This run uses the IHP SG13G2 PDK with a modified .lib file. The gates' delay, capacitance and power values were changed, so the results differ from those of the original IHP SG13G2. The other PDK files (.lef, .gds, wire RC) are unchanged.

**src/rtl/mem_bus_arbiter_pkg.sv**
```systemverilog
// Shared owner/state codes for the memory-port arbiter.
// No logic here; imported by mem_bus_arbiter and arb_prio_pick.
package mem_bus_arbiter_pkg;

    typedef enum logic [1:0] {
        OWN_NONE = 2'd0,
        OWN_IF   = 2'd1,
        OWN_DT   = 2'd2,
        OWN_STK  = 2'd3
    } owner_t;

    typedef enum logic {
        ARB_IDLE = 1'b0,
        ARB_BUSY = 1'b1
    } arb_state_t;

    localparam int unsigned STARVE_CNT_W = 8;

    // Request/exclude vectors are ordered {stk, dt, if}.
    function automatic logic [2:0] owner_mask(input owner_t owner);
        logic [2:0] mask;
        mask = 3'b000;
        case (owner)
            OWN_IF:  mask = 3'b001;
            OWN_DT:  mask = 3'b010;
            OWN_STK: mask = 3'b100;
            default: mask = 3'b000;
        endcase
        return mask;
    endfunction

endpackage

```
**src/rtl/mem_bus_arbiter_prio_pick.sv**
```systemverilog
// Purpose: combinational fixed-priority pick STK > DT > IF with exclude, stack lock and IF promotion.
// Latency: zero (pure combinational).
// Backpressure: none; the caller decides when the pick is consumed.
module arb_prio_pick
    import mem_bus_arbiter_pkg::*;
(
    input  logic       stk_req,
    input  logic       dt_req,
    input  logic       if_req,
    input  logic [2:0] excl,
    input  logic       lock,
    input  logic       promote,
    output owner_t     owner
);

    logic [2:0] cand;

    always_comb begin
        owner = OWN_NONE;
        cand  = {stk_req, dt_req, if_req} & ~excl;
        if (lock) begin
            // A locked stack burst admits nobody but the stack unit.
            owner = stk_req ? OWN_STK : OWN_NONE;
        end else if (cand[2]) begin
            owner = OWN_STK;
        end else if (promote && cand[0]) begin
            owner = OWN_IF;
        end else if (cand[1]) begin
            owner = OWN_DT;
        end else if (cand[0]) begin
            owner = OWN_IF;
        end
    end

endmodule

```
**src/rtl/mem_bus_arbiter.sv**
```systemverilog
// Purpose: shares one memory port between fetch, data and stack units; optional IF starvation guard (ARB_STARVE_GUARD_EN).
// Latency: request to done 2 cycles minimum; back-to-back owners switch with no idle cycle.
// Backpressure: each requester holds req until its done; mem_en holds the command until mem_rdy.
module mem_bus_arbiter
    import mem_bus_arbiter_pkg::*;
#(
    parameter int unsigned AW           = 8,
    parameter int unsigned DW           = 8,
    parameter int unsigned STARVE_LIMIT = 8
) (
    input  logic          clk,
    input  logic          reset_,
    input  logic          if_req,
    input  logic [AW-1:0] if_addr,
    input  logic          dt_req,
    input  logic          dt_we,
    input  logic [AW-1:0] dt_addr,
    input  logic [DW-1:0] dt_wdata,
    input  logic          stk_req,
    input  logic          stk_we,
    input  logic [AW-1:0] stk_addr,
    input  logic [DW-1:0] stk_wdata,
    input  logic          stk_lock,
    output logic          if_gnt,
    output logic          dt_gnt,
    output logic          stk_gnt,
    output logic          if_done,
    output logic          dt_done,
    output logic          stk_done,
    output logic [DW-1:0] rdata,
    output logic          mem_en,
    output logic          mem_we,
    output logic [AW-1:0] mem_addr,
    output logic [DW-1:0] mem_wdata,
    input  logic [DW-1:0] mem_rdata,
    input  logic          mem_rdy
);

    arb_state_t    state_q, state_d;
    owner_t        owner_q, owner_d, pick;
    logic          we_q, we_d;
    logic [AW-1:0] addr_q, addr_d;
    logic [DW-1:0] wdata_q, wdata_d;
    logic [DW-1:0] rdata_q;
    logic          lock_q, lock_d;
    logic          busy, done_any, owner_req, promote;
    logic [2:0]    excl;

    assign busy     = (state_q == ARB_BUSY);
    assign done_any = busy && mem_rdy;
    assign excl     = done_any ? owner_mask(owner_q) : 3'b000;

    always_comb begin
        owner_req = 1'b0;
        case (owner_q)
            OWN_IF:  owner_req = if_req;
            OWN_DT:  owner_req = dt_req;
            OWN_STK: owner_req = stk_req;
            default: owner_req = 1'b0;
        endcase
    end

`ifdef ARB_STARVE_GUARD_EN
    logic [STARVE_CNT_W-1:0] starve_q;

    always_ff @(posedge clk or negedge reset_) begin
        if (!reset_) begin
            starve_q <= '0;
        end else if (if_done) begin
            starve_q <= '0;
        end else if (if_req && !(busy && owner_q == OWN_IF) && starve_q != '1) begin
            starve_q <= starve_q + 1'b1;
        end
    end

    assign promote = (32'(starve_q) >= STARVE_LIMIT);
`else
    logic unused_starve_limit;
    assign unused_starve_limit = ^STARVE_LIMIT;
    assign promote = 1'b0;
`endif

    arb_prio_pick u_pick (
        .stk_req (stk_req),
        .dt_req  (dt_req),
        .if_req  (if_req),
        .excl    (excl),
        .lock    (lock_q),
        .promote (promote),
        .owner   (pick)
    );

    always_ff @(posedge clk or negedge reset_) begin
        if (!reset_) begin
            state_q <= ARB_IDLE;
            owner_q <= OWN_NONE;
            we_q    <= 1'b0;
            addr_q  <= '0;
            wdata_q <= '0;
            rdata_q <= '0;
            lock_q  <= 1'b0;
        end else begin
            state_q <= state_d;
            owner_q <= owner_d;
            we_q    <= we_d;
            addr_q  <= addr_d;
            wdata_q <= wdata_d;
            lock_q  <= lock_d;
            if (done_any && !we_q) begin
                rdata_q <= mem_rdata;
            end
        end
    end

    always_comb begin
        state_d = state_q;
        owner_d = owner_q;
        lock_d  = lock_q;
        we_d    = we_q;
        addr_d  = addr_q;
        wdata_d = wdata_q;
        case (state_q)
            ARB_IDLE: begin
                lock_d  = 1'b0;
                owner_d = pick;
                if (pick != OWN_NONE) begin
                    state_d = ARB_BUSY;
                end
            end
            ARB_BUSY: begin
                if (mem_rdy) begin
                    // A locked stack access waits one cycle to see whether the burst continues.
                    if (owner_q == OWN_STK && stk_lock) begin
                        state_d = ARB_IDLE;
                        owner_d = OWN_NONE;
                        lock_d  = 1'b1;
                    end else if (pick != OWN_NONE) begin
                        owner_d = pick;
                    end else begin
                        state_d = ARB_IDLE;
                        owner_d = OWN_NONE;
                    end
                end
            end
            default: begin
                state_d = ARB_IDLE;
                owner_d = OWN_NONE;
            end
        endcase

        if (state_d == ARB_BUSY && (state_q == ARB_IDLE || mem_rdy)) begin
            case (owner_d)
                OWN_IF: begin
                    we_d    = 1'b0;
                    addr_d  = if_addr;
                    wdata_d = '0;
                end
                OWN_DT: begin
                    we_d    = dt_we;
                    addr_d  = dt_addr;
                    wdata_d = dt_wdata;
                end
                OWN_STK: begin
                    we_d    = stk_we;
                    addr_d  = stk_addr;
                    wdata_d = stk_wdata;
                end
                default: ;
            endcase
        end
    end

    assign if_gnt    = busy && (owner_q == OWN_IF);
    assign dt_gnt    = busy && (owner_q == OWN_DT);
    assign stk_gnt   = busy && (owner_q == OWN_STK);
    assign if_done   = if_gnt && mem_rdy;
    assign dt_done   = dt_gnt && mem_rdy;
    assign stk_done  = stk_gnt && mem_rdy;
    assign mem_en    = busy;
    assign mem_we    = busy && we_q;
    assign mem_addr  = addr_q;
    assign mem_wdata = wdata_q;
    // Read data is forwarded in the done cycle and held afterwards.
    assign rdata     = (done_any && !we_q) ? mem_rdata : rdata_q;

    req_held_while_granted: assert property (
        @(posedge clk) disable iff (!reset_) busy |-> owner_req
    );

endmodule
```
**config.mk**
```make
export PLATFORM = ihp-sg13g2
export DESIGN_NAME = mem_bus_arbiter
export DESIGN_NICKNAME = d
export VERILOG_FILES = /design/src/rtl/mem_bus_arbiter_pkg.sv /design/src/rtl/mem_bus_arbiter_prio_pick.sv /design/src/rtl/mem_bus_arbiter.sv
export SDC_FILE = /design/constraint.sdc
export NUM_CORES = 1
export LEC_CHECK = 0
export BUFFER_PORTS_ARGS = -buffer_cell sg13g2_buf_4
export CAP_MARGIN = 20
export CORE_MARGIN = 20
export CORE_UTILIZATION = 50
export DETAILED_ROUTE_END_ITERATION = 6
export GPL_ROUTABILITY_DRIVEN = 0
export HOLD_SLACK_MARGIN = 0.08
export LIB_FILES = /design/modified/sg13g2_stdcell_typ_1p20V_25C.lib
export PLACE_DENSITY = 0.95
export SYNTH_ARGS = -nofsm -noshare
export SYNTH_HDL_FRONTEND = slang
export SYNTH_HIERARCHICAL = 1
export SYNTH_SLANG_ARGS = --single-unit
```
**constraint.sdc**
```tcl
create_clock -name clk -period 4.4 [get_ports clk]
set_clock_uncertainty 0.05 [all_clocks]
set_input_delay 0.88 -clock clk [delete_from_list [all_inputs] [get_ports clk]]
set_output_delay 0.88 -clock clk [all_outputs]
set_load 0.01 [all_outputs]
```
**ihp-sg13g2_excerpts/config.mk**
```make
# Excerpt of ihp-sg13g2/config.mk
# A value set with ?= is a default, which the design's own settings replace.
export DONT_USE_CELLS += \
sg13g2_lgcp_1 \
sg13g2_sighold \
sg13g2_slgcp_1 \
sg13g2_dfrbp_2
export CORE_MARGIN ?= 17.5
export PLACE_DENSITY ?= 0.65
export MIN_ROUTING_LAYER    ?= Metal2
export MAX_ROUTING_LAYER    ?= Metal5
```
**ihp-sg13g2_excerpts/tech.lef**
```lef
# Excerpt of ihp-sg13g2/lef/sg13g2_tech.lef
LAYER Metal1
  TYPE ROUTING ;
  DIRECTION HORIZONTAL ;
  PITCH 0.42 ;
  WIDTH 0.16 ;
END Metal1
LAYER Metal2
  TYPE ROUTING ;
  DIRECTION VERTICAL ;
  PITCH 0.48 ;
  WIDTH 0.20 ;
END Metal2
LAYER Metal3
  TYPE ROUTING ;
  DIRECTION HORIZONTAL ;
  PITCH 0.42 ;
  WIDTH 0.20 ;
END Metal3
LAYER Metal4
  TYPE ROUTING ;
  DIRECTION VERTICAL ;
  PITCH 0.48 ;
  WIDTH 0.20 ;
END Metal4
LAYER Metal5
  TYPE ROUTING ;
  DIRECTION HORIZONTAL ;
  PITCH 0.42 ;
  WIDTH 0.20 ;
END Metal5
# Excerpt of ihp-sg13g2/lef/sg13g2_stdcell.lef
SITE CoreSite
  CLASS CORE ;
  SIZE 0.48 BY 3.78 ;
END CoreSite
```
**ihp-sg13g2_excerpts/setRC.tcl**
```tcl
# Excerpt of ihp-sg13g2/setRC.tcl
# kohm/um and pF/um, for estimates until the routed wires are extracted.
set_layer_rc -layer Metal2 -resistance 2.53519E-03 -capacitance 1.69121E-04
set_layer_rc -layer Metal3 -resistance 1.54329E-03 -capacitance 1.82832E-04
set_layer_rc -layer Metal4 -resistance 6.31424E-04 -capacitance 1.66454E-04
set_layer_rc -layer Metal5 -resistance 6.84051E-04 -capacitance 8.57431E-05
set_wire_rc -signal -resistance 2.07259E-03 -capacitance 1.73072E-04
set_wire_rc -clock -resistance 2.48603E-03 -capacitance 1.44812E-04
```
**ihp-sg13g2_excerpts/modified/cells.lib**
```liberty
/* Modified .lib (not the original IHP SG13G2 values) */
/* Excerpt of the modified library that the flow read. It holds, for a selection of cell families,
   the type with the most instances after synthesis (run 1). It also covers part of the worst setup
   path after synthesis (run 1). Some of that path's arcs have their delay table, with only the
   index points near the path's slews and loads. Where several tables fit an arc's edges, the
   slowest sets its delay; tables that set no delay on this path are left out. Further tables are
   examples, with their first few index points only. Everything else is left out. */
/* /design/modified/sg13g2_stdcell_typ_1p20V_25C.lib (modified) */
library (sg13g2_stdcell_typ_1p20V_25C) {
  delay_model : table_lookup;
  capacitive_load_unit (1,pf);
  leakage_power_unit : "1pW";
  time_unit : "1ns";
  voltage_unit : "1V";
  input_threshold_pct_fall : 50;
  input_threshold_pct_rise : 50;
  nom_voltage : 1.2;
  output_threshold_pct_fall : 50;
  output_threshold_pct_rise : 50;
  slew_lower_threshold_pct_fall : 20;
  slew_lower_threshold_pct_rise : 20;
  slew_upper_threshold_pct_fall : 80;
  slew_upper_threshold_pct_rise : 80;
  power_lut_template (POWER_7x7ds1) {
    variable_1 : input_transition_time;
    variable_2 : total_output_net_capacitance;
  }
  lu_table_template (TIMING_DELAY_7x7ds1) {
    variable_1 : input_net_transition;
    variable_2 : total_output_net_capacitance;
  }
  power_lut_template (passive_POWER_7x1ds1) {
    variable_1 : input_transition_time;
  }
  cell (sg13g2_a22oi_1) {
    area : 10.8486;
    cell_leakage_power : 249.957;
    pin (Y) {
      direction : "output";
      function : "!((A1*A2)+(B1*B2))";
      timing () {
        related_pin : "A1";
        timing_sense : negative_unate;
        timing_type : combinational;
        cell_rise (TIMING_DELAY_7x7ds1) {
          index_1 ("0.0186, 0.0966, 0.174");
          index_2 ("0.001, 0.0234");
          values ( \
            "0.0632681, 0.217093", \
            "0.0959728, 0.256062", \
            "0.115421, 0.288497" \
          );
        }
      }
      internal_power () {
        related_pin : "B2";
        rise_power (POWER_7x7ds1) {
          index_1 ("0.0186, 0.0966, 0.174");
          index_2 ("0.001, 0.0234");
          values ( \
            "0.00225358, 0.00246638", \
            "0.00202296, 0.00226946", \
            "0.0020686, 0.00225255" \
          );
        }
      }
    }
    pin (A1) {
      direction : "input";
      capacitance : 0.0030105;
      rise_capacitance : 0.00298815;
      fall_capacitance : 0.00303285;
    }
    pin (A2) {
      direction : "input";
      capacitance : 0.00300282;
      rise_capacitance : 0.00305265;
      fall_capacitance : 0.002953;
    }
    pin (B1) {
      direction : "input";
      capacitance : 0.00294673;
      rise_capacitance : 0.0030798;
      fall_capacitance : 0.00281368;
    }
    pin (B2) {
      direction : "input";
      capacitance : 0.00292493;
      rise_capacitance : 0.00298643;
      fall_capacitance : 0.00286344;
    }
  }
  cell (sg13g2_and2_1) {
    area : 9.072;
    cell_leakage_power : 165.132;
    pin (X) {
      direction : "output";
      function : "(A*B)";
      timing () {
        related_pin : "A";
        timing_sense : positive_unate;
        timing_type : combinational;
        cell_rise (TIMING_DELAY_7x7ds1) {
          index_1 ("0.0186, 0.0966, 0.174");
          index_2 ("0.001, 0.0234");
          values ( \
            "0.0828719, 0.168853", \
            "0.123109, 0.210306", \
            "0.149514, 0.237744" \
          );
        }
      }
    }
    pin (A) {
      direction : "input";
      capacitance : 0.00254256;
      rise_capacitance : 0.00254437;
      fall_capacitance : 0.00254074;
    }
    pin (B) {
      direction : "input";
      capacitance : 0.00253612;
      rise_capacitance : 0.0025895;
      fall_capacitance : 0.00248274;
    }
  }
  cell (sg13g2_buf_1) {
    area : 7.2576;
    pin (X) {
      direction : "output";
      function : "A";
      timing () {
        related_pin : "A";
        timing_sense : positive_unate;
        timing_type : combinational;
        cell_rise (TIMING_DELAY_7x7ds1) {
          index_1 ("0.0186, 0.0966");
          index_2 ("0.039, 0.0648");
          values ( \
            "0.139824, 0.203121", \
            "0.16973, 0.232927" \
          );
        }
      }
    }
    pin (A) {
      direction : "input";
      capacitance : 0.00158437;
      rise_capacitance : 0.00160491;
      fall_capacitance : 0.00156383;
    }
  }
  cell (sg13g2_buf_16) {
    area : 45.36;
    pin (X) {
      direction : "output";
      function : "A";
      timing () {
        related_pin : "A";
        timing_sense : positive_unate;
        timing_type : combinational;
        cell_fall (TIMING_DELAY_7x7ds1) {
          index_1 ("0.0186, 0.0966");
          index_2 ("0.001, 0.3744");
          values ( \
            "0.0555482, 0.114013", \
            "0.0881382, 0.147741" \
          );
        }
      }
    }
    pin (A) {
      direction : "input";
      capacitance : 0.0119349;
      rise_capacitance : 0.0121351;
      fall_capacitance : 0.0117348;
    }
  }
  cell (sg13g2_buf_4) {
    area : 14.5152;
    cell_leakage_power : 563.381;
    pin (X) {
      direction : "output";
      function : "A";
    }
    pin (A) {
      direction : "input";
      capacitance : 0.00259151;
      rise_capacitance : 0.00270144;
      fall_capacitance : 0.00248158;
    }
  }
  cell (sg13g2_dfrbpq_1) {
    area : 48.9888;
    cell_leakage_power : 668.776;
    pin (Q) {
      direction : "output";
      function : "IQ";
      timing () {
        related_pin : "CLK";
        timing_sense : non_unate;
        timing_type : rising_edge;
        cell_rise (TIMING_DELAY_7x7ds1) {
          index_1 ("0.0186, 0.0966");
          index_2 ("0.001, 0.0234, 0.039");
          values ( \
            "0.173506, 0.245927, 0.294008", \
            "0.21521, 0.288269, 0.336479" \
          );
        }
      }
    }
    pin (CLK) {
      direction : "input";
      capacitance : 0.00216035;
      rise_capacitance : 0.00231609;
      fall_capacitance : 0.00197865;
      internal_power () {
        rise_power (passive_POWER_7x1ds1) {
          index_1 ("0.0186, 0.0966, 0.174");
          values ( \
            "0.00762229, 0.00735574, 0.00737396" \
          );
        }
      }
    }
    pin (D) {
      direction : "input";
      capacitance : 0.0011073;
      rise_capacitance : 0.00109943;
      fall_capacitance : 0.00111518;
    }
    pin (RESET_B) {
      direction : "input";
      capacitance : 0.00396759;
      rise_capacitance : 0.00397534;
      fall_capacitance : 0.00396114;
    }
    ff (IQ,IQN) {
      clear : "RESET_B'";
      clocked_on : "CLK";
      next_state : "D";
    }
  }
  cell (sg13g2_inv_1) {
    area : 5.4432;
    cell_leakage_power : 109.626;
    pin (Y) {
      direction : "output";
      function : "!(A)";
      timing () {
        related_pin : "A";
        timing_sense : negative_unate;
        timing_type : combinational;
        cell_rise (TIMING_DELAY_7x7ds1) {
          index_1 ("0.0186, 0.0966");
          index_2 ("0.001, 0.0234, 0.039");
          values ( \
            "0.0236494, 0.0976314, 0.147358", \
            "0.0458084, 0.146486, 0.198193" \
          );
        }
      }
    }
    pin (A) {
      direction : "input";
      capacitance : 0.00252336;
      rise_capacitance : 0.0025689;
      fall_capacitance : 0.00247782;
    }
  }
  cell (sg13g2_mux2_1) {
    area : 18.144;
    cell_leakage_power : 288.217;
    pin (X) {
      direction : "output";
      function : "(!S*A0)+(S*A1)";
      timing () {
        related_pin : "S";
        timing_sense : negative_unate;
        timing_type : combinational;
        when : "(A0 * !A1)";
        cell_fall (TIMING_DELAY_7x7ds1) {
          index_1 ("0.0966, 0.174, 0.3294");
          index_2 ("0.001, 0.0234, 0.039");
          values ( \
            "0.173712, 0.240377, 0.276988", \
            "0.195199, 0.261745, 0.298507", \
            "0.22602, 0.292661, 0.329322" \
          );
        }
      }
      internal_power () {
        related_pin : "S";
        rise_power (POWER_7x7ds1) {
          index_1 ("0.0186, 0.0966");
          index_2 ("0.001, 0.0234, 0.039");
          values ( \
            "0.00689835, 0.0071876, 0.0072085", \
            "0.00682893, 0.00710351, 0.0071479" \
          );
        }
      }
    }
    pin (A0) {
      direction : "input";
      capacitance : 0.00300299;
      rise_capacitance : 0.00304885;
      fall_capacitance : 0.00295713;
    }
    pin (A1) {
      direction : "input";
      capacitance : 0.00311538;
      rise_capacitance : 0.00316105;
      fall_capacitance : 0.00306971;
    }
    pin (S) {
      direction : "input";
      capacitance : 0.00545433;
      rise_capacitance : 0.00550432;
      fall_capacitance : 0.00540435;
    }
  }
  cell (sg13g2_nand2b_1) {
    area : 9.072;
    cell_leakage_power : 146.625;
    pin (Y) {
      direction : "output";
      function : "!(!A_N*B)";
    }
    pin (A_N) {
      direction : "input";
      capacitance : 0.00192827;
      rise_capacitance : 0.00195401;
      fall_capacitance : 0.00190254;
    }
    pin (B) {
      direction : "input";
      capacitance : 0.00260182;
      rise_capacitance : 0.00270359;
      fall_capacitance : 0.00250005;
    }
  }
  cell (sg13g2_nand3b_1) {
    area : 12.7008;
    pin (Y) {
      direction : "output";
      function : "!(!A_N*B*C)";
      timing () {
        related_pin : "C";
        timing_sense : negative_unate;
        timing_type : combinational;
        cell_rise (TIMING_DELAY_7x7ds1) {
          index_1 ("0.0186, 0.0966");
          index_2 ("0.001, 0.0234, 0.039");
          values ( \
            "0.0207963, 0.0634401, 0.0921749", \
            "0.0410038, 0.092299, 0.121645" \
          );
        }
      }
    }
    pin (A_N) {
      direction : "input";
      capacitance : 0.0019114;
      rise_capacitance : 0.00193717;
      fall_capacitance : 0.00188563;
    }
    pin (B) {
      direction : "input";
      capacitance : 0.00255686;
      rise_capacitance : 0.00264776;
      fall_capacitance : 0.00246595;
    }
    pin (C) {
      direction : "input";
      capacitance : 0.00257126;
      rise_capacitance : 0.00267559;
      fall_capacitance : 0.00246694;
    }
  }
  cell (sg13g2_nor2b_1) {
    area : 9.072;
    cell_leakage_power : 200.597;
    pin (Y) {
      direction : "output";
      function : "!(A+!B_N)";
      timing () {
        related_pin : "A";
        timing_sense : negative_unate;
        timing_type : combinational;
        cell_rise (TIMING_DELAY_7x7ds1) {
          index_1 ("0.0186, 0.0966, 0.174");
          index_2 ("0.001, 0.0234");
          values ( \
            "0.0307301, 0.146237", \
            "0.0506811, 0.176923", \
            "0.0614362, 0.206018" \
          );
        }
      }
    }
    pin (A) {
      direction : "input";
      capacitance : 0.00271884;
      rise_capacitance : 0.00278756;
      fall_capacitance : 0.00265011;
    }
    pin (B_N) {
      direction : "input";
      capacitance : 0.00210731;
      rise_capacitance : 0.0021354;
      fall_capacitance : 0.00207924;
    }
  }
  cell (sg13g2_o21ai_1) {
    area : 9.072;
    cell_leakage_power : 214.022;
    pin (Y) {
      direction : "output";
      function : "!((A1+A2)*B1)";
      timing () {
        related_pin : "A1";
        timing_sense : negative_unate;
        timing_type : combinational;
        cell_rise (TIMING_DELAY_7x7ds1) {
          index_1 ("0.0186, 0.0966");
          index_2 ("0.001, 0.0234");
          values ( \
            "0.0621626, 0.207973", \
            "0.0886739, 0.23811" \
          );
        }
      }
    }
    pin (A1) {
      direction : "input";
      capacitance : 0.00310183;
      rise_capacitance : 0.00318705;
      fall_capacitance : 0.00301661;
    }
    pin (A2) {
      direction : "input";
      capacitance : 0.00307335;
      rise_capacitance : 0.00324534;
      fall_capacitance : 0.00290137;
    }
    pin (B1) {
      direction : "input";
      capacitance : 0.00295286;
      rise_capacitance : 0.00303565;
      fall_capacitance : 0.00287007;
    }
  }
  cell (sg13g2_tielo) {
    area : 7.2576;
    cell_leakage_power : 74.6239;
    pin (L_LO) {
      direction : "output";
      function : "0";
    }
  }
}
```
The following results are with the modified .lib, not the original.
# Word-level counts from Yosys, hierarchy flattened

Cells that the tools add are included.

Register bits after elaboration: 29

Equal/unequal tests: 8
Multiplexer cells: 22
Bitwise logic cells: 3
Reductions and logical operators: 17

Operators by type and width:

| operator                                               | count |
|---|---|
| case mux 8 bit (3 select lines)                        | 2 |
| two-way mux 2 bit                                      | 7 |
| logical AND 1 bit                                      | 11 |
| case mux 3 bit (3 select lines)                        | 1 |
| equality test 2 bit (second input constant)            | 4 |
| two-way mux 8 bit                                      | 1 |
| two-way mux 1 bit                                      | 6 |
| equality test 2 x 1 -> 1 bit (second input constant)   | 2 |
| case mux 1 bit (2 select lines)                        | 2 |
| case mux 2 bit (2 select lines)                        | 1 |
| AND reduction 2 bit                                    | 2 |
| AND 3 bit                                              | 1 |
| two-way mux 3 bit                                      | 1 |
| NOT 3 bit                                              | 1 |
| case mux 1 bit (3 select lines)                        | 1 |
| nonzero test 3 bit                                     | 1 |
| inequality test 2 x 1 -> 1 bit (second input constant) | 1 |
| inequality test 2 bit (second input constant)          | 1 |
| nonzero test 2 bit                                     | 1 |
| zero test 1 bit                                        | 1 |
| logical OR 1 bit                                       | 1 |
| NOT 1 bit                                              | 1 |

# Logic depth before layout (Yosys ltp)

Gate-level depths: netlist (run 1).

Depth in word-level cells: 17
Mapped depth: 13
Depth with buffers taken out: 11

# Hierarchy

Netlist (run 1), hierarchy kept.

By module, submodules not included:

| module          | instances | cells an instance | area each (um2) |
|---|---|---|---|
| mem_bus_arbiter | 1         | 141               | 2682.8 |
| arb_prio_pick   | 1         | 10                | 90.7 |

# Least setup slack after synthesis (run 1)

Ideal clock, no wire load.

Kind: input to output
Start: input port mem_rdy
End: output port rdata[0]
Arrival: 1.328 ns
Required time: 3.470 ns
Path slack: 2.142 ns
Stages on the path: 4
Path buffers: 2
Path through: buf_16 > nand3b_1 > buf_1 > mux2_1

Word-level cells in the longest chain between the ends: 3

Ends and longest elaborated chain:

| what               | RTL line               | text |
|---|---|---|
| start: declaration | mem_bus_arbiter.sv:36  | `input logic mem_rdy` |
| logical AND 1 bit  | mem_bus_arbiter.sv:50  | `assign done_any = busy && mem_rdy;` |
| logical AND 1 bit  | mem_bus_arbiter.sv:184 | `assign rdata = (done_any && !we_q) ? mem_rdata : rdata_q;` |
| two-way mux 8 bit  | --                     |  |
| end: declaration   | mem_bus_arbiter.sv:30  | `output logic [DW-1:0] rdata,` |

No other way between the ends.

# Final worst setup path (run 1)

Start: input port mem_rdy
End: output port rdata[2]

The elaborated chain is that of the path after synthesis.

# Use of the excerpt's cells after synthesis (run 1)

Instances and area:

| cell                          | count | area of all instances (um2) |
|---|---|---|
| dfrbpq_1                      | 29    | 1420.7 |
| a22oi_1                       | 18    | 195.3 |
| mux2_1                        | 17    | 308.4 |
| and2_1                        | 16    | 145.2 |
| inv_1                         | 16    | 87.1 |
| o21ai_1                       | 5     | 45.4 |
| buf_4                         | 4     | 58.1 |
| nand2b_1                      | 4     | 36.3 |
| nor2b_1                       | 2     | 18.1 |
| buf_16                        | 1     | 45.4 |
| nand3b_1                      | 1     | 12.7 |
| buf_1                         | 1     | 7.3 |
| tielo                         | 1     | 7.3 |
| types not in the excerpt (12) | 36    | 386.5 |
| total                         | 151   | 2773.5 |

# Slew, load and delay along the worst setup path after synthesis (run 1)

Ideal clock, no wire load.

Kind: input to output
Input arrival: 0.8800 ns

Arcs:

| cell     | arc    | transitions  | input slew (ns) | output load (pF) | arc delay (ns) |
|---|---|---|---|---|---|
| buf_16   | A -> X | fall -> fall | 0.0000          | 0.0225           | 0.0511 |
| nand3b_1 | C -> Y | fall -> rise | 0.0173          | 0.0016           | 0.0216 |
| buf_1    | A -> X | rise -> rise | 0.0200          | 0.0440           | 0.1527 |
| mux2_1   | S -> X | rise -> fall | 0.1645          | 0.0111           | 0.2226 |

Arrival: 1.3281 ns
Required time: 3.4700 ns
Path slack: 2.1419 ns

The following results are with the modified .lib, not the original.
==> results of run 1 <==
==> final cells by class <==
type | instances | area, sq um
sequential | 29 | 1420
timing repair buffer | 101 | 1370
multi-input combinational | 96 | 1120
fill | 203 | 867
clock buffer | 9 | 131
inverter | 16 | 87.1
clock inverter | 3 | 16.3
tie | 2 | 14.5
==> cell families (layout without fill, tap and decap cells) <==
family / count (synthesis) / in the layout / share of synthesized area, %
muxes: 17 / 17 / 11.1
DFF: 29 / 29 / 51.2
and+or+nand+nor: 39 / 39 / 13.9
AOI/OAI and AO/OA: 40 / 40 / 15.4
buffers and inverters: 25 / 129 / 8.11
other: 1 / 2 / 0.262
==> Yosys cell counts <==
cell	instances
nand2_1	4
and3_1	3
mux2_1	17
dfrbpq_1	29
nand4_1	1
nor4_2	1
and4_2	1
nand3b_1	1
a22oi_1	18
nor2_1	2
nor2_2	1
inv_1	16
buf_4	4
nor2b_2	1
and2_1	16
nor2b_1	2
buf_16	1
nand2b_1	4
tielo	1
buf_1	1
nor3_1	2
a21oi_1	8
a21o_1	9
buf_2	3
o21ai_1	5
==> worst max-delay path, delay by kind of cell <==
kind / cells / cell delay, ns
buf+inv: 2 / 0.15
mux: 1 / 0.23
simple gates: 1 / 0.27
==> layout by cell type (no fill, tap or decap), drive strengths merged, types with 2 or more instances in the layout <==
| cell type | count |
|---|---|
| a21o | 9 |
| nor3 | 2 |
| nand2b | 4 |
| nor2 | 3 |
| a21oi | 8 |
| and3 | 3 |
| o21ai | 5 |
| dfrbpq | 29 |
| buf | 110 |
| a22oi | 18 |
| and2 | 16 |
| nand2 | 4 |
| nor2b | 3 |
| tielo | 2 |
| inv | 19 |
| mux2 | 17 |
==> metal layers <==
layer | wire [um] | vias to the layer above | part of all wire [%] | global-route usage [%]
Metal1 | - | 753 | - | -
Metal2 | 4120 | 679 | 56 | 21.6
Metal3 | 3060 | 23 | 42 | 12.1
Metal4 | 120 | 0 | 1.6 | 0
Metal5 | 0 | - | 0 | 0
==> flip-flops by register name, indices dropped and copies added, names as in the netlist <==
name,flops
mem_addr,8
mem_wdata,8
rdata_q,8
owner_q,2
lock_q,1
mem_en,1
we_q,1
==> final timing paths <==
path / end / cells past startpoint / slack [ns] / from
min reg2reg: mem_addr[3] / 2 / 0.29 / mem_addr[3]
max reg2reg: mem_addr[5] / 11 / 2.53 / owner_q[0]
min: mem_addr[3] / 2 / 0.29 / mem_addr[3]
max: rdata[2] / 4 / 1.93 / mem_rdy
max in group asynchronous: mem_addr[6] / 3 / 3.11 / reset_
min in group asynchronous: mem_wdata[4] / 1 / 0.86 / reset_
==> report_power, final <==
group,switching (W),internal [W]
sequential,0.0000412,0.000360
clock,0.0000533,0.0000630
combinational,0.000207,0.000217
total,0.000302,0.000640
==> metrics by stage <==
step	cells	cell area, sq um	setup slack (ns)	hold WS (ns)	utilization (%)
after global placement	244	4020	1.94	0.275	79.8
after CTS	256	4160	1.93	0.292	82.8
after global routing	256	4160	1.88	0.306	82.8
after floorplan	152	2780	2.14	0.276	-
final	256	4160	1.93	0.291	82.8
after detailed placement	244	4020	1.94	0.280	79.8
==> key figures, run 1 <==
Floorplan
  • Initial Util: 55.2%
  • Top Ports: 89
  • TAP cells: 0
  • Core area: 5030 sq um
  • Die height: 114 um
  • Die area: 13100 sq um
  • Die Width: 114 um
  • Row count: 18

STA
  • Crit path time final: 2.47 ns
  • Setup TNS: 0 ns
  • Final Hold Viols: 0
  • Max-fanout violation count: 0
  • Rel. slew slack: 86.9%
  • Pins over their slew limit: 0
  • Unrepaired setup endpoints after global routing: false
  • Peak Freq: 0.405 GHz
  • Worst Tran Pin Value: 0.329 ns
  • Fraction of the cycle the final worst path needs: 56.1%
  • Final setup vio count: 0

Power and ir drop
  • Pwr Density: 226 nW/um^2
  • Leakage power: 133 nW
  • Total power: 0.000942 W
  • Max VDD drop: 2.05 mV

Setup path
  • CP peak stage delay: 0.27 ns
  • CP max FO: 8
  • Required @ worst endpoint: 3.47 ns
  • CP endpoint kind: primary output
  • Most frequent CP cell: buf_4
  • Slowest CP cell: nand3b_1
  • Critical-path cell list: buf_4 > nand3b_1 > mux2_1 > buf_4
  • Arrival time worst endpoint: 1.54 ns
  • Critical Path Source Type: input pin
  • CP Class: input pin to primary output

Worst hold path
  • Worst hold path type: flop to flop

Yosys
  • Mapped Area: 2770 sq um
  • Share of the synthesized area in the top cell type: 51.2%
  • Post-synthesis sequential area ratio: 51.2%
  • Mapped Cells: 151
  • Avg Cell Area, Syn: 18.4 sq um
  • Number of distinct library cells after synthesis: 25
  • Largest cells by area after synthesis: dfrbpq_1 (51%), mux2_1 (11%), a22oi_1 (7.0%)
  • Yosys warning count: 4
  • #FFs+latches synth: 29
  • Area leader, netlist: dfrbpq_1

Finish
  • Nets@finish: 312
  • N_diodes: 0
  • Synth-to-layout area growth: 50.0%
  • Fraction of layout cells with a size suffix above 1: 39.5%

Global routing
  • Total GRT Usage: 8.13%
  • Total gr overflow: 0
  • Largest net degree at the start of global routing: 9
  • Vias in the first global route: 1540
  • Antenna violations before repair: 0
  • First-pass GRT wire length: 10900 um

Clock network
  • Worst-Skew Late Latency: 0.17 ns
  • H-tree depth: 3
  • Number of setup buffers added after CTS: 0
  • Clk root buf: buf_4
  • CTS max path bufs: 2
  • TritonCTS clock tree: built
  • Post-CTS sizing: 0
  • Cts bufs inserted: 9
  • Hold_buf cts: 0
  • Clock sinks: 29
  • Clock slew at reported path FFs: 0.03 ns

Route
  • Vias: 1455
  • Mean number of vias per cell: 5.68
  • DR WL/cell: 28.5 um
  • Post-DRT Antenna Nets: 0
  • DR iter-0 viols: 82
  • Post-Route WL: 7310 um
  • First drt pass iteration count: 4
  • DRC viols: 0

Flow run
  • Max cap viols: 0

Placement
  • Half-perimeter wire length after placement: 6260 um
  • Port buffer count: 88

Run status
  • Status: finished clean
Note: power is estimated with default switching activity, not from simulation.
==> inputs of run 2 (changes only) <==
--- a/config.mk
+++ b/config.mk
@@ -5,15 +5,16 @@
 export SDC_FILE = /design/constraint.sdc
 export NUM_CORES = 1
 export LEC_CHECK = 0
+export ABC_AREA = 1
 export BUFFER_PORTS_ARGS = -buffer_cell sg13g2_buf_4
 export CAP_MARGIN = 20
 export CORE_MARGIN = 20
-export CORE_UTILIZATION = 50
+export CORE_UTILIZATION = 44
 export DETAILED_ROUTE_END_ITERATION = 6
 export GPL_ROUTABILITY_DRIVEN = 0
 export HOLD_SLACK_MARGIN = 0.08
 export LIB_FILES = /design/modified/sg13g2_stdcell_typ_1p20V_25C.lib
-export PLACE_DENSITY = 0.95
+export PLACE_DENSITY = 0.88
 export SYNTH_ARGS = -nofsm -noshare
 export SYNTH_HDL_FRONTEND = slang
 export SYNTH_HIERARCHICAL = 1
==> constraint.sdc (replaced) <==
create_clock -name clk -period 2.15 [get_ports clk]
set_clock_uncertainty 0.05 [all_clocks]
set_input_delay 0.43 -clock clk [delete_from_list [all_inputs] [get_ports clk]]
set_output_delay 0.43 -clock clk [all_outputs]
set_load 0.01 [all_outputs]
The following results are with the modified .lib, not the original.
==> run 2 against run 1 <==
  * Clock power grew 100%
  * Non-clock buffer count is 3 higher
  * Sequential share of layout area fell by 3.2 points
  * Wire length increased by 3.0%
  * Sequential cell count stayed put
  * Largest cell class is now multi-input gates
  * Largest power group unchanged
==> key figures, run 2 <==
STA
  • Final setup vio count: 0 (unchanged)
  • Peak Freq: 0.637 GHz
  • Max-fanout violation count: 0 (unchanged)
  • Setup TNS: 0 ns (unchanged)
  • Worst Tran Pin Value: 0.305 ns (-0.0240 ns)
  • Pins over their slew limit: 0 (unchanged)
  • Rel. slew slack: 87.8% (+0.96 points)
  • Crit path time final: 1.57 ns
  • Final worst setup slack: 0.580 ns (-1.35 ns)
  • Final Hold Viols: 0 (unchanged)
  • Fraction of the cycle the final worst path needs: 73.0%
  • Unrepaired setup endpoints after global routing: false

Clock network
  • Hold_buf cts: 0 (unchanged)
  • Post-CTS sizing: 0 (unchanged)
  • H-tree depth: 3 (unchanged)
  • Clock sinks: 29 (unchanged)
  • CTS max path bufs: 2 (unchanged)
  • Worst-Skew Late Latency: 0.17 ns (about the same)
  • Number of setup buffers added after CTS: 0 (unchanged)
  • TritonCTS clock tree: built
  • Cts bufs inserted: 9 (unchanged)
  • Clk root buf: buf_4
  • Clock slew at reported path FFs: 0.03 ns (about the same)

Floorplan
  • Die Width: 126 um (+10%)
  • Die area: 15900 sq um (+22%)
  • Initial Util: 45.8% (-9.3 points)
  • TAP cells: 0 (unchanged)
  • Core area: 7150 sq um (+42%)
  • Top Ports: 89 (unchanged)
  • Row count: 22 (+4)
  • Die height: 126 um (+10%)

Setup path
  • Reg2reg start: owner_q[1]
  • CP max FO: 8 (unchanged)
  • Required @ worst endpoint: 1.67 ns (-1.80 ns)
  • CP Class: flop to primary output
  • CP endpoint kind: primary output
  • CP peak stage delay: 0.28 ns (about the same)
  • Arrival time worst endpoint: 1.09 ns (-0.45 ns)
  • Critical-path cell list: buf_1 > nand3b_1 > mux2_1 > buf_4
  • Critical Path Source Type: flop
  • R2R Setup Slk: 0.63 ns (-1.90 ns)
  • Slowest CP cell: nand3b_1
  • Register-to-Register Path Depth: 16 (+5)
  • Worst r2r dst: mem_addr[6]

Yosys
  • #FFs+latches synth: 29 (unchanged)
  • Compound-Gate Fraction of Synth Area: 0.277% (-15 points)
  • Post-synth top cells: nand2_1 (62), nand3_1 (37), dfrbpq_1 (29), inv_1 (22), nand2_2 (22)
  • Most numerous cell in the Yosys netlist: nand2_1
  • Area leader, netlist: dfrbpq_1
  • Synth Flop Type: dfrbpq_1
  • Post-synthesis sequential area ratio: 43.4% (-7.8 points)
  • Number of distinct library cells after synthesis: 24 (-4.0%)
  • Largest cells by area after synthesis: dfrbpq_1 (43%), nand2_1 (14%), nand3_1 (10%)
  • Mapped Area: 3270 sq um (+18%)
  • Mapped Cells: 224 (+48%)
  • Yosys warning count: 4 (unchanged)
  • Share of the synthesized area in the top cell type: 43.4% (-7.8 points)
  • Multiplexer share of the synthesized area: 4.43% (-6.7 points)
  • Combinational family with the most area after synthesis: simple AND/OR/NAND/NOR gates
  • Avg Cell Area, Syn: 14.6 sq um (-20%)
  • Fraction of synthesized cell area in xor and xnor cells: 0% (unchanged)
  • Synth Net Count: 281
  • Simple-Gate Fraction of Synth Area: 39.1% (+25 points)

Flow run
  • Max cap viols: 0 (unchanged)

Route
  • Post-Route WL: 7530 um (+3.0%)
  • DR WL/cell: 22.7 um (-20%)
  • Metal4 wire length: 89 um (-26%)
  • First drt pass iteration count: 4 (unchanged)
  • Post-DRT Antenna Nets: 0 (unchanged)
  • DR iter-0 viols: 105 (+28%)
  • Metal2 WL: 4040 um (-1.9%)
  • Vias: 1653 (+14%)
  • Mean number of vias per cell: 4.99 (-12%)
  • DRC viols: 0 (unchanged)
  • Metal3 wire length: 3400 um (+11%)

Placement
  • Half-perimeter wire length after placement: 6520 um (+4.2%)
  • Placed Area: 4440 sq um (+11%)
  • Port buffer count: 88 (unchanged)
  • Pre-CTS setup slack: 0.494 ns (-1.44 ns)

Global routing
  • First-pass GRT wire length: 11600 um (+6.5%)
  • Total gr overflow: 0 (unchanged)
  • Largest net degree at the start of global routing: 9 (unchanged)
  • Total GRT Usage: 6.75% (-1.4 points)
  • Antenna violations before repair: 0 (unchanged)
  • Vias in the first global route: 1749 (+14%)

Run status
  • Status: finished clean

Worst hold path
  • Worst hold start: mem_wdata[4]
  • Worst hold path type: flop to flop
  • Worst hold stages: 2 (unchanged)
  • Hold EP: mem_wdata[4]

Power and ir drop
  • Pwr Density: 442 nW/um^2 (+95%)
  • Leakage power: 268 nW (+100%)
  • Max VDD drop: 5.81 mV (+180%)

Finish
  • Post-route cell area: 4590 sq um (+10%)
  • Commonest non-fill, non-tap cells in the layout: buf_4 (97), nand2_1 (62), nand3_1 (37)
  • Synth-to-layout area growth: 40.2%
  • Nets@finish: 387 (+24%)
  • N_diodes: 0 (unchanged)
  • Fraction of layout cells with a size suffix above 1: 39.3% (-0.18 points)
  • Leading cell type in the layout, fill and taps excluded: buf_4
## run 2: changes by cell type in the layout (fill, tap and decap cells not counted), moves of 8 or more
cell / before / now
mux2_1: 17 / 8
a21oi_1: 8 / 0
nand2_2: 0 / 22
a22oi_1: 18 / 0
a21o_1: 9 / 0
nand2_1: 4 / 62
nand3_1: 0 / 37
and2_1: 16 / 0
## run 2: how the worst max path moves through the flow
stage	start	to	slack [ns]	cells past startpoint
floorplan	mem_en	mem_addr[6]	0.72	19
global placement	mem_rdy	mem_addr[3]	0.57	16
detailed placement	mem_rdy	mem_addr[6]	0.49	16
CTS	mem_en	rdata[4]	0.57	4
global route	owner_q[1]	mem_addr[5]	0.45	16
finish	mem_en	rdata[4]	0.58	4
## run 2: cell families (layout without fill, tap and decap cells)
family,after synthesis,count (layout)
AO/OA/AOI/OAI,1,1
multiplexers,8,8
other,1,1
AND/OR/NAND/NOR,147,147
flip-flops,29,29
buffers and inverters,38,145
## run 2: area by class of cell
cell class | instances | area [sq um]
inverters | 29 | 185
flip-flops and latches | 29 | 1420
repair buffers | 104 | 1390
tie cells | 1 | 7.26
fillers | 375 | 2560
clock inverters | 3 | 16.3
clock buffers | 9 | 131
multi-input cells | 156 | 1440
## run 2: where the power goes
part	total, W	internal, W	switching, W
Sequential	0.000796	0.000729	0.0000671
Combinational	0.000997	0.000464	0.000534
Clock	0.000237	0.000129	0.000108
Total	0.00203	0.00132	0.000708
## run 2: worst max-delay path, delay by kind of cell, from the launching register on
kind,cells,cell delay [ns]
flops,1,0.19
buf+inv,2,0.22
simple gates,1,0.28
mux,1,0.22
## run 2: metrics by stage
step	util, %	hold slack (ns)	std cells	power (W)
3_3_place_gp	62.2	0.220	319	0.00178
5_1_grt	64.2	0.240	331	0.00220
4_1_cts	64.2	0.234	331	0.00206
3_5_place_dp	62.2	0.222	319	0.00181
6_report	64.2	0.230	331	0.00203
2_1_floorplan	-	0.219	224	0.00145
## run 2: routing by layer
| layer | part of all wire [%] | track usage [%] |
|---|---|---|
| Metal3 | 45 | 10.6 |
| Metal4 | 1.2 | 0 |
| Metal5 | 0 | 0 |
| Metal2 | 54 | 17.2 |
